**config.mk**
```make
export PLATFORM = asap7
export DESIGN_NAME = dqsw_train_ctrl
export DESIGN_NICKNAME = d
export VERILOG_FILES = /design/src/rtl/dqsw_train_ctrl.sv
export SDC_FILE = /design/constraint.sdc
export NUM_CORES = 1
export LEC_CHECK = 0
export ABC_CLOCK_PERIOD_IN_PS = 590
export BUFFER_PORTS_ARGS = -buffer_cell BUFx2_ASAP7_75t_R
export CELL_PAD_IN_SITES_DETAIL_PLACEMENT = 0
export CELL_PAD_IN_SITES_GLOBAL_PLACEMENT = 1
export CORE_MARGIN = 1
export CORE_UTILIZATION = 45
export CORNER = WC
export DETAILED_ROUTE_END_ITERATION = 12
export PLACE_DENSITY = 0.82
export RECOVER_POWER = 50
export SLEW_MARGIN = 15
export SYNTH_ARGS = -nofsm -noshare
export SYNTH_HDL_FRONTEND = slang
export SYNTH_SLANG_ARGS = --single-unit
```
**constraint.sdc**
```tcl
# times in ps, capacitances in fF
create_clock -name i_fab_clk -period 590 [get_ports i_fab_clk]
set_input_delay 29.5 -clock i_fab_clk [delete_from_list [all_inputs] [get_ports i_fab_clk]]
set_output_delay 29.5 -clock i_fab_clk [all_outputs]
set_load 1 [all_outputs]
```
**src/rtl/dqsw_train_ctrl.sv**
```systemverilog
// DQSW delay-line training: per lane, sweep taps upward until LATE goes 0->1 and record that tap.
// Build option DQSW_TRAIN_MAJORITY_EN: each tap decision is a 2-of-3 vote over three cleared LATE samples.

module dqsw_lane #(
   parameter int TAP_W = 7
) (
   input  logic             i_clk,
   input  logic             i_rst_n,
   input  logic             i_sel,
   input  logic             i_busy,
   input  logic             i_load,
   input  logic             i_move,
   input  logic             i_clear,
   input  logic             i_init,
   input  logic             i_set_res,
   input  logic             i_set_fail,
   input  logic [TAP_W-1:0] i_tap,
   output logic             o_load,
   output logic             o_move,
   output logic             o_dir,
   output logic             o_clear,
   output logic             o_fail,
   output logic [TAP_W-1:0] o_tap
);
   logic             r_fail;
   logic [TAP_W-1:0] r_tap;

   assign o_load  = i_sel & i_load;
   assign o_move  = i_sel & i_move;
   assign o_clear = i_sel & i_clear;
   assign o_dir   = i_sel & i_busy;
   assign o_fail  = r_fail;
   assign o_tap   = r_tap;

   always_ff @(posedge i_clk or negedge i_rst_n) begin
      if (!i_rst_n) begin
         r_fail <= 1'b0;
         r_tap  <= '0;
      end else if (i_init) begin
         r_fail <= 1'b0;
         r_tap  <= '0;
      end else if (i_sel && i_set_fail) begin
         r_fail <= 1'b1;
         r_tap  <= '0;
      end else if (i_sel && i_set_res) begin
         r_tap  <= i_tap;
      end
   end
endmodule

module dqsw_train_ctrl #(
   parameter int  NUM_LANES     = 2,
   parameter int  MAX_TAPS      = 128,
   parameter int  SETTLE_CYCLES = 8,
   localparam int TAP_W         = $clog2(MAX_TAPS)
) (
   input  logic                       i_fab_clk,
   input  logic                       i_arst_n,
   input  logic                       i_start,
   input  logic [NUM_LANES-1:0]       i_eye_monitor_early,
   input  logic [NUM_LANES-1:0]       i_eye_monitor_late,
   input  logic [NUM_LANES-1:0]       i_delay_line_out_of_range,
   output logic [NUM_LANES-1:0]       o_delay_line_load,
   output logic [NUM_LANES-1:0]       o_delay_line_move,
   output logic [NUM_LANES-1:0]       o_delay_line_direction,
   output logic [NUM_LANES-1:0]       o_eye_monitor_clear_flags,
   output logic                       o_busy,
   output logic                       o_done,
   output logic [NUM_LANES-1:0]       o_lane_fail,
   output logic [NUM_LANES*TAP_W-1:0] o_tap_result
);
   localparam int LANE_W = (NUM_LANES > 1) ? $clog2(NUM_LANES) : 1;

   typedef enum logic [2:0] {
      S_IDLE, S_LOAD, S_SETTLE, S_CLEAR, S_SAMPLE, S_MOVE, S_NEXT_LANE, S_FINISH
   } state_t;

   state_t            r_state, w_next;
   logic [LANE_W-1:0] r_lane;
   logic [TAP_W-1:0]  r_tap;
   logic [7:0]        r_cnt;
   logic              r_seen_zero;
   logic w_init, w_load, w_clear, w_move, w_set_res, w_set_fail;
   logic w_smp_vld, w_smp, w_resample, w_busy, w_last, w_late, w_oor;
   logic w_unused;

   // EARLY is not part of the edge search; it is kept on the port for the IOD hookup.
   assign w_unused = ^i_eye_monitor_early;
   assign w_late   = i_eye_monitor_late[r_lane];
   assign w_oor    = i_delay_line_out_of_range[r_lane];
   assign w_last   = (r_lane == LANE_W'(NUM_LANES - 1));
   assign w_busy   = (r_state != S_IDLE) && (r_state != S_FINISH);
   assign o_busy   = w_busy;
   assign o_done   = (r_state == S_FINISH);

`ifdef DQSW_TRAIN_MAJORITY_EN
   logic [1:0] r_nsmp;
   logic [1:0] r_votes;
   logic       w_vote_tick;

   // Each vote is taken on the third SAMPLE cycle, i.e. after two idle cycles behind its CLEAR.
   assign w_vote_tick = (r_state == S_SAMPLE) && (r_cnt == 8'd2);
   assign w_smp_vld   = w_vote_tick && (r_nsmp == 2'd2);
   assign w_resample  = w_vote_tick && (r_nsmp != 2'd2);
   assign w_smp       = (r_votes[0] & r_votes[1]) | (r_votes[0] & w_late) | (r_votes[1] & w_late);

   always_ff @(posedge i_fab_clk or negedge i_arst_n) begin
      if (!i_arst_n) begin
         r_nsmp  <= '0;
         r_votes <= '0;
      end else if (w_init || w_load) begin
         r_nsmp  <= '0;
      end else if (w_resample) begin
         r_votes[r_nsmp[0]] <= w_late;
         r_nsmp             <= r_nsmp + 2'd1;
      end else if (w_smp_vld) begin
         r_nsmp  <= '0;
      end
   end
`else
   assign w_smp_vld  = (r_state == S_SAMPLE);
   assign w_resample = 1'b0;
   assign w_smp      = w_late;
`endif

   always_comb begin
      w_next     = r_state;
      w_init     = 1'b0;
      w_load     = 1'b0;
      w_clear    = 1'b0;
      w_move     = 1'b0;
      w_set_res  = 1'b0;
      w_set_fail = 1'b0;
      unique case (r_state)
         S_IDLE:   if (i_start) begin w_init = 1'b1; w_next = S_LOAD; end
         S_LOAD:   begin w_load = 1'b1; w_next = S_SETTLE; end
         S_SETTLE: if (r_cnt == 8'(SETTLE_CYCLES - 1)) w_next = S_CLEAR;
         S_CLEAR:  begin w_clear = 1'b1; w_next = S_SAMPLE; end
         S_SAMPLE: begin
            // LATE seen after a 0 is the edge; LATE before any 0 is an initial late region to skip.
            if (w_smp_vld) begin
               if (w_smp && r_seen_zero) begin
                  w_set_res = 1'b1;
                  w_next    = S_NEXT_LANE;
               end else begin
                  w_next    = S_MOVE;
               end
            end else if (w_resample) begin
               w_next = S_CLEAR;
            end
         end
         S_MOVE: begin
            if ((r_tap == TAP_W'(MAX_TAPS - 1)) || w_oor) begin
               w_set_fail = 1'b1;
               w_next     = S_NEXT_LANE;
            end else begin
               w_move = 1'b1;
               w_next = S_SETTLE;
            end
         end
         S_NEXT_LANE: w_next = w_last ? S_FINISH : S_LOAD;
         S_FINISH:    w_next = S_IDLE;
         default:     w_next = S_IDLE;
      endcase
   end

   always_ff @(posedge i_fab_clk or negedge i_arst_n) begin
      if (!i_arst_n) begin
         r_state     <= S_IDLE;
         r_lane      <= '0;
         r_tap       <= '0;
         r_cnt       <= '0;
         r_seen_zero <= 1'b0;
      end else begin
         r_state <= w_next;
         r_cnt   <= ((w_next != r_state) || (r_state == S_IDLE)) ? 8'd0 : r_cnt + 8'd1;
         if (w_init)
            r_lane <= '0;
         else if ((r_state == S_NEXT_LANE) && !w_last)
            r_lane <= r_lane + 1'b1;
         if (w_init || w_load)
            r_tap <= '0;
         else if (w_move)
            r_tap <= r_tap + 1'b1;
         if (w_init || w_load)
            r_seen_zero <= 1'b0;
         else if (w_smp_vld && !w_smp)
            r_seen_zero <= 1'b1;
      end
   end

   logic [NUM_LANES-1:0][TAP_W-1:0] w_tap_res;

   for (genvar gi = 0; gi < NUM_LANES; gi++) begin : g_lane
      dqsw_lane #(.TAP_W(TAP_W)) u_lane (
         .i_clk      (i_fab_clk),
         .i_rst_n    (i_arst_n),
         .i_sel      (r_lane == LANE_W'(gi)),
         .i_busy     (w_busy),
         .i_load     (w_load),
         .i_move     (w_move),
         .i_clear    (w_clear),
         .i_init     (w_init),
         .i_set_res  (w_set_res),
         .i_set_fail (w_set_fail),
         .i_tap      (r_tap),
         .o_load     (o_delay_line_load[gi]),
         .o_move     (o_delay_line_move[gi]),
         .o_dir      (o_delay_line_direction[gi]),
         .o_clear    (o_eye_monitor_clear_flags[gi]),
         .o_fail     (o_lane_fail[gi]),
         .o_tap      (w_tap_res[gi])
      );
   end

   assign o_tap_result = w_tap_res;
endmodule

```
==> run_results.csv, run 1 <==
group,metric,value,unit
run_status,status,"complete, no violations",
clock_tree,htreeDepth,2,
clock_tree,cts_tree,"built",
worst_setup_path,worstSetupStartpoint,"r_state[0]",
worst_setup_path,worst-setup-path-type,"reg -> out",
route,first_pass_iters,3,
worst_setup_path,path_common_cell,"AND3x1",
route,drtAntennaViolNets,0,
final_layout,final_cell_mix,"40 x BUFx2, 36 x DFFASRHQNx1, 36 x TIEHIx1",
placement,io_buffers,32,
final_layout,area_growth,13.1,%
worst_setup_path,cp-start-kind,"register",
placement,place_ws,153,ps
final_layout,utilization,52.8,%
worst_setup_path,crit_family,"simple AND/OR/NAND/NOR gates",
sta,rsz0062_at_grt,"no",
clock_tree,cts_setup_buffers,0,
final_layout,layout_commonest_cell,"BUFx2",
synth,syn-cell-area,29.4,sq um
die,initial_core_util,46.7,%
worst_setup_path,worstPathMaxFanout,14,
worst_setup_path,path_depth,4,
sta,setup_viol,0,
global_routing,grt_overflow,0,
global_routing,grt_pass1_wl,888,um
synth,synth.avg_cell_area,0.139,sq um
synth,yosysWarnings,1,
worst_setup_path,worstSetupEndpointType,"output port",
route,drcViolationCount,0,
sta,setup-tns-final,0,ps
power_and_ir_drop,clockPowerShare,19.4,%
power_and_ir_drop,combPwrFrac,44.2,%
clock_tree,clock_latency,78,ps
route,drtIter0Drc,64,
global_routing,grt_pass1_vias,1874,
clock_tree,cts.sinks,36,
synth,synthCells,212,
die,rows,29,
route,m2_length,202,um
run,cap_violations,0,
sta,hold_viol_final,0,
sta,worst_slack,91.9,ps
global_routing,grt_max_degree,37,
worst_setup_path,crit_chain,"INVx2 > AND3x1 > AND3x1 > BUFx2",
placement,place_hpwl,384,um
worst_setup_path,cp.arrival,469,ps
sta,fin_crit_sh,84.4,%
worst_setup_path,slowest_stage,"DFFASRHQNx1",
worst_setup_path,worst-path-buf-inv,2,
power_and_ir_drop,ir_drop,1.31,mV
route,wire_per_inst,1.67,um
clock_tree,clockRootBuffer,"BUFx2",
final_layout,num_antenna_cells,0,
die,core_area,63.0,sq um
die,die_h,10.1,um
clock_tree,cts_made_buffers,5,
sta,fmax,2010,MHz
route,viasPerCell,6.42,
power_and_ir_drop,power_leakage,324,nW
worst_setup_path,max_stage_delay,141,ps
power_and_ir_drop,swShare,44.3,%
route,drt-total-wl,526,um
sta,min_period,498,ps
route,wl_m4,54,um
die,fp.dieW,10.1,um
power_and_ir_drop,p_sw,0.0722,mW
synth,ys_types,27,
hold_path,min_path_type,"in -> async",
clock_tree,clkTransAtPathRegs,52,ps
die,die_area,102,sq um
worst_setup_path,crit_required,561,ps
power_and_ir_drop,p_seq_share,36.4,%
sta,worst_pin_slew,240,ps
global_routing,track_usage,6.76,%
sta,finalClockSkew,8.26,ps
synth,ys_ff_latch,36,
power_and_ir_drop,power.density,4900,nW/um^2
power_and_ir_drop,internal_power,0.0905,mW
placement,gpl.final_weighted_congestion,0.564,
die,io_pins,35,
route,wl_m3,253,um
synth,synth_seq_area_share,46.4,%
clock_tree,clk_path_buf_depth,2,
final_layout,final_net_count,266,
final_layout,layout-drive-gt1-share,27.2,%
sta,slew_headroom,25.0,%
sta,report.final.slew_viol_count,0,
route,vias,2023,
worst_setup_path,worstRegToRegCells,4,
worst_setup_path,r2r-start,"r_state[0]",
kinds of logic after synthesis:
family | after synthesis | synth area share (%)
and+or+nand+nor | 64 | 21.1
buffers and inverters | 64 | 13.5
AOI/OAI and AO/OA | 44 | 17.1
DFF | 36 | 46.4
xor gates and xnor gates | 3 | 1.64
other | 1 | 0.149
cell type report:
cell class | count | area, sq um
repair buffers | 35 | 2.55
clock buffers | 6 | 0.569
well taps | 58 | 1.69
inverters | 32 | 1.41
multi-input cells | 111 | 11.7
clock inverters | 1 | 0.0875
fillers | 364 | 29.7
flip-flops and latches | 36 | 13.6
tie cells | 36 | 1.57
state kept, by name (all words and copies together), names as in the netlist:
name                  cells
g_lane.u_lane.o_tap      14
r_cnt                     8
r_tap                     7
r_state                   3
g_lane.u_lane.o_fail      2
r_lane                    1
r_seen_zero               1
repair_timing:
item,4_1_cts,5_1_grt
hold buffers,1,0
endpoints found under the hold margin,36,0
gates resized for setup,0,0
Yosys cell counts:
library cell	instances	area, sq um
INVx1	31	1.36
OR3x2	2	0.204
AOI21x1	5	0.583
AO21x1	10	0.875
OA21x2	3	0.306
OR5x1	1	0.117
NAND2x1	7	0.612
OAI21x1	5	0.583
OA211x2	2	0.233
NAND3x1	4	0.642
TIEHIx1	1	0.0437
OR3x1	7	0.612
AO32x1	17	1.98
OR2x2	1	0.0875
AO31x2	1	0.233
AND5x1	5	0.583
AND3x1	11	0.962
OR4x1	2	0.204
BUFx2	16	1.17
INVx2	1	0.0583
AND2x2	14	1.22
DFFASRHQNx1	36	13.6
OA221x2	1	0.233
NOR2x1	4	0.350
AND4x1	6	0.612
BUFx3	16	1.40
XOR2x2	3	0.481
worst paths after layout:
kind                       slack [ps]                        end
max                                92       o_delay_line_move[0]
min                                12                   r_cnt[7]
max reg2reg                       142                   r_tap[6]
min reg2reg                        84    g_lane[1].u_lane.o_fail
max in group asynchronous         519  g_lane[0].u_lane.o_tap[2]
min in group i_fab_clk             16                 r_state[0]
per-layer routing:
metal  global-route usage, %  up-vias  share of wire [%]
M1                         -      764                  -
M2                      15.7     1113                 38
M3                      13.1      125                 48
M4                      2.51       21                 10
M5                      1.86        0                3.0
M6                         0        0                  0
M7                         0        -                  0
worst reg2reg max path: stages, from the launching register on:
cell         delay (ps)
DFFASRHQNx1         141
INVx2                45
AND3x1              119
AND5x1               89
AO21x1               28
power groups by stage:
| stage | Sequential, mW | Clock, mW | Combinational [mW] |
|---|---|---|---|
| finish | 0.0593 | 0.0316 | 0.0721 |
| global route | 0.0604 | 0.0334 | 0.0765 |
| CTS | 0.0594 | 0.0323 | 0.0722 |
| detailed placement | 0.0607 | 0 | 0.0720 |
| global placement | 0.0606 | 0 | 0.0716 |
| floorplan | 0.0538 | 0 | 0.0712 |
metrics by stage:
stage	cells	instance area (sq um)	hold slack [ps]	power, mW
final	315	33.3	11.6	0.163
after global routing	315	33.3	13.4	0.170
after CTS	315	33.3	12.2	0.164
after detailed placement	307	32.5	86.7	0.133
after global placement	307	32.5	86.5	0.132
after floorplan	247	30.9	1.25	0.125
No activity file was read; power rests on OpenSTA's default activity.
==> inputs of run 2 (changes only) <==
ABC_AREA = 1   (was not set)
ABC_CLOCK_PERIOD_IN_PS = 460   (was 590)
PLACE_DENSITY = 0.81   (was 0.82)
clock period = 460 ps   (was 590 ps; I/O delays follow)
==> run 2 against run 1 <==
Via count rose by 7.7%. Cell count is 29% higher. Power rose to 2.6 times the previous value. Synthesized cell count grew 24%. Final area increased by 28%. Synthesized area is 23% higher. Clock-buffer cell count is 1 higher. Non-clock buffer count increased by 20. Flip-flop and latch count did not move. Worst hold slack lost 7.2 ps. Critical endpoint is now g_lane[1].u_lane.o_tap[1].
==> run_results.csv, run 2 <==
group,metric,value,unit
synth,synth_top_area_share,37.8,%
route,vias,2179,
die,die_area,120,sq um
die,initial_core_util,47.0,%
worst_setup_path,reg2reg_slack,18,ps
worst_setup_path,crit_chain,"NAND2x2 > NOR2x2 > NAND2x2 > OAI21x1 > BUFx3 > NOR2x1 > NOR2x1 > NOR2x2",
synth,yosysWarnings,1,
sta,rsz0062_at_grt,"no",
worst_setup_path,worstSetupEndpointType,"register",
route,wire_per_inst,1.35,um
clock_tree,clk_path_buf_depth,2,
global_routing,grt_pass1_vias,2126,
route,drtIter0Drc,47,
synth,ys_async_sr_fraction,100,%
final_layout,num_antenna_cells,0,
synth,synth_top_cell_by_area,"DFFASRHQNx1",
clock_tree,cts.sinks,36,
worst_setup_path,max_stage_delay,126,ps
route,first_pass_iters,3,
synth,synth_top_cells_by_count,"40 x INVx1, 36 x DFFASRHQNx1, 33 x NOR2x1",
final_layout,final_cell_count_no_fill,405,
hold_path,min_path_type,"in -> async",
final_layout,layout_commonest_cell,"BUFx2",
placement,place_hpwl,409,um
power_and_ir_drop,ir_drop,2.58,mV
synth,synth_seq_area_share,37.8,%
clock_tree,htreeDepth,2,
clock_tree,cts_made_buffers,5,
sta,report.final.slew_viol_count,0,
run_status,status,"complete, no violations",
route,drt-total-wl,548,um
run,cap_violations,0,
die,core_area,77.0,sq um
final_layout,finalInstanceArea,42.7,sq um
power_and_ir_drop,power.density,9810,nW/um^2
worst_setup_path,crit_required,512,ps
die,fp.dieW,11.0,um
final_layout,largest_reg_flops,14,
global_routing,track_usage,5.98,%
global_routing,grt_pass1_wl,952,um
synth,yosys-top-cells-area,"DFFASRHQNx1 38%, NOR2x2 8.1%, NOR2x1 8.0%",
final_layout,layout-drive-gt1-share,37.2,%
synth,ys_ff_latch,36,
synth,ys_types,31,
placement,place_inst,387,
sta,hold_ws,4.35,ps
die,io_pins,35,
sta,hold_viol_final,0,
sta,min_period,442,ps
placement,gpl.final_weighted_congestion,0.511,
clock_tree,clkTransAtPathRegs,53,ps
synth,yosysMostFrequentCell,"INVx1",
worst_setup_path,worst-path-buf-inv,1,
die,die_h,11.0,um
sta,fmax,2260,MHz
worst_setup_path,cp.arrival,494,ps
sta,worst_pin_slew,242,ps
clock_tree,cts_tree,"built",
sta,fin_crit_sh,96.0,%
placement,io_buffers,32,
global_routing,grt_overflow,0,
worst_setup_path,worstPathMaxFanout,7,
power_and_ir_drop,total_power,0.419,mW
sta,finalClockSkew,7.76,ps
route,wl_m3,258,um
synth,synth.avg_cell_area,0.137,sq um
worst_setup_path,cp-start-kind,"register",
power_and_ir_drop,power_leakage,439,nW
worst_setup_path,worst-setup-path-type,"reg -> reg",
route,m2_length,233,um
placement,postPlaceCellArea,41.0,sq um
clock_tree,clock_latency,79,ps
synth,syn-cell-area,36.1,sq um
sta,setup_viol,0,
die,rows,32,
sta,slew_headroom,24.4,%
synth,synthCells,263,
global_routing,grt_max_degree,37,
route,viasPerCell,5.38,
route,wl_m4,37,um
final_layout,final_net_count,349,
route,drtAntennaViolNets,0,
worst_setup_path,crit_family,"simple AND/OR/NAND/NOR gates",
final_layout,area_growth,18.0,%
final_layout,final_cell_mix,"53 x BUFx2, 39 x INVx1, 36 x DFFASRHQNx1, 36 x TIEHIx1, 33 x NOR2x1",
worst_setup_path,slowest_stage,"DFFASRHQNx1",
synth,synthFlopType,"DFFASRHQNx1",
route,drcViolationCount,0,
clock_tree,clockRootBuffer,"BUFx2",
sta,setup-tns-final,0,ps
run 2: cell types whose count changed after synthesis, moves of 9 or more:
cell,before,now
NOR2x1,4,33
AO32x1,17,2
INVx1,31,40
NOR3x1,0,11
NOR2x2,0,20
BUFx3,16,1
run 2: repair_timing:
item | 4_1_cts | 5_1_grt
gates resized for setup | 0 | 4
setup buffers | 3 | 3
hold buffers | 4 | 0
setup endpoints to repair | 15 | 15
hold endpoints to repair | 39 | 0
run 2: kinds of logic (layout without fill, tap and decap cells):
family | count (synthesis) | after routing | share of synthesized area, %
AND/OR/NAND/NOR | 122 | 122 | 37.8
buffers and inverters | 65 | 108 | 11.5
flip-flops | 36 | 36 | 37.8
AO/OA/AOI/OAI | 32 | 32 | 9.68
XOR/XNOR | 7 | 7 | 3.11
other | 1 | 36 | 0.121
run 2: worst reg2reg max path: cells and delay by family (launching register included):
family / cells / stage delay, ps
buffers and inverters: 1 / 50
flip-flops: 1 / 126
AND/OR/NAND/NOR: 6 / 201
AO/OA/AOI/OAI: 1 / 38
run 2: layer usage:
layer | up-vias | share of wire (%) | track usage (%)
M6 | 0 | 0 | 0
M4 | 22 | 6.8 | 1.93
M7 | - | 0 | 0
M1 | 912 | - | -
M3 | 78 | 47 | 11.4
M2 | 1167 | 43 | 13.7
M5 | 0 | 3.5 | 2.35
run 2: cell type report:
cell class / instances / area, sq um
well taps: 64 / 1.87
repair buffers: 55 / 4.32
tie cells: 36 / 1.57
inverters: 45 / 2.17
clock buffers: 7 / 0.714
flip-flops and latches: 36 / 13.6
clock inverters: 1 / 0.0729
multi-input cells: 161 / 18.3
fillers: 434 / 34.3
run 2: worst paths after layout:
check	from	end	cells past startpoint
worst max-delay path	r_state[0]	g_lane[1].u_lane.o_tap[1]	8
worst min-delay path	i_arst_n	r_state[1]	2
worst max register to register	r_state[0]	g_lane[1].u_lane.o_tap[1]	8
worst min register to register	r_seen_zero	r_seen_zero	1
max in group asynchronous	i_arst_n	g_lane[0].u_lane.o_tap[2]	2
min in group i_fab_clk	i_start	g_lane[1].u_lane.o_fail	4
run 2: report_power, final:
| part | internal, mW | switching, mW |
|---|---|---|
| clock | 0.0208 | 0.0242 |
| sequential | 0.0981 | 0.0188 |
| combinational | 0.115 | 0.141 |
run 2: stage by stage:
stage          worst slack (ps)  util [%]
2_1_floorplan             -4.42         -
3_3_place_gp               6.68      53.3
3_5_place_dp               2.47      53.3
4_1_cts                    4.51      55.1
5_1_grt                   0.379      55.4
6_report                   18.3      55.4
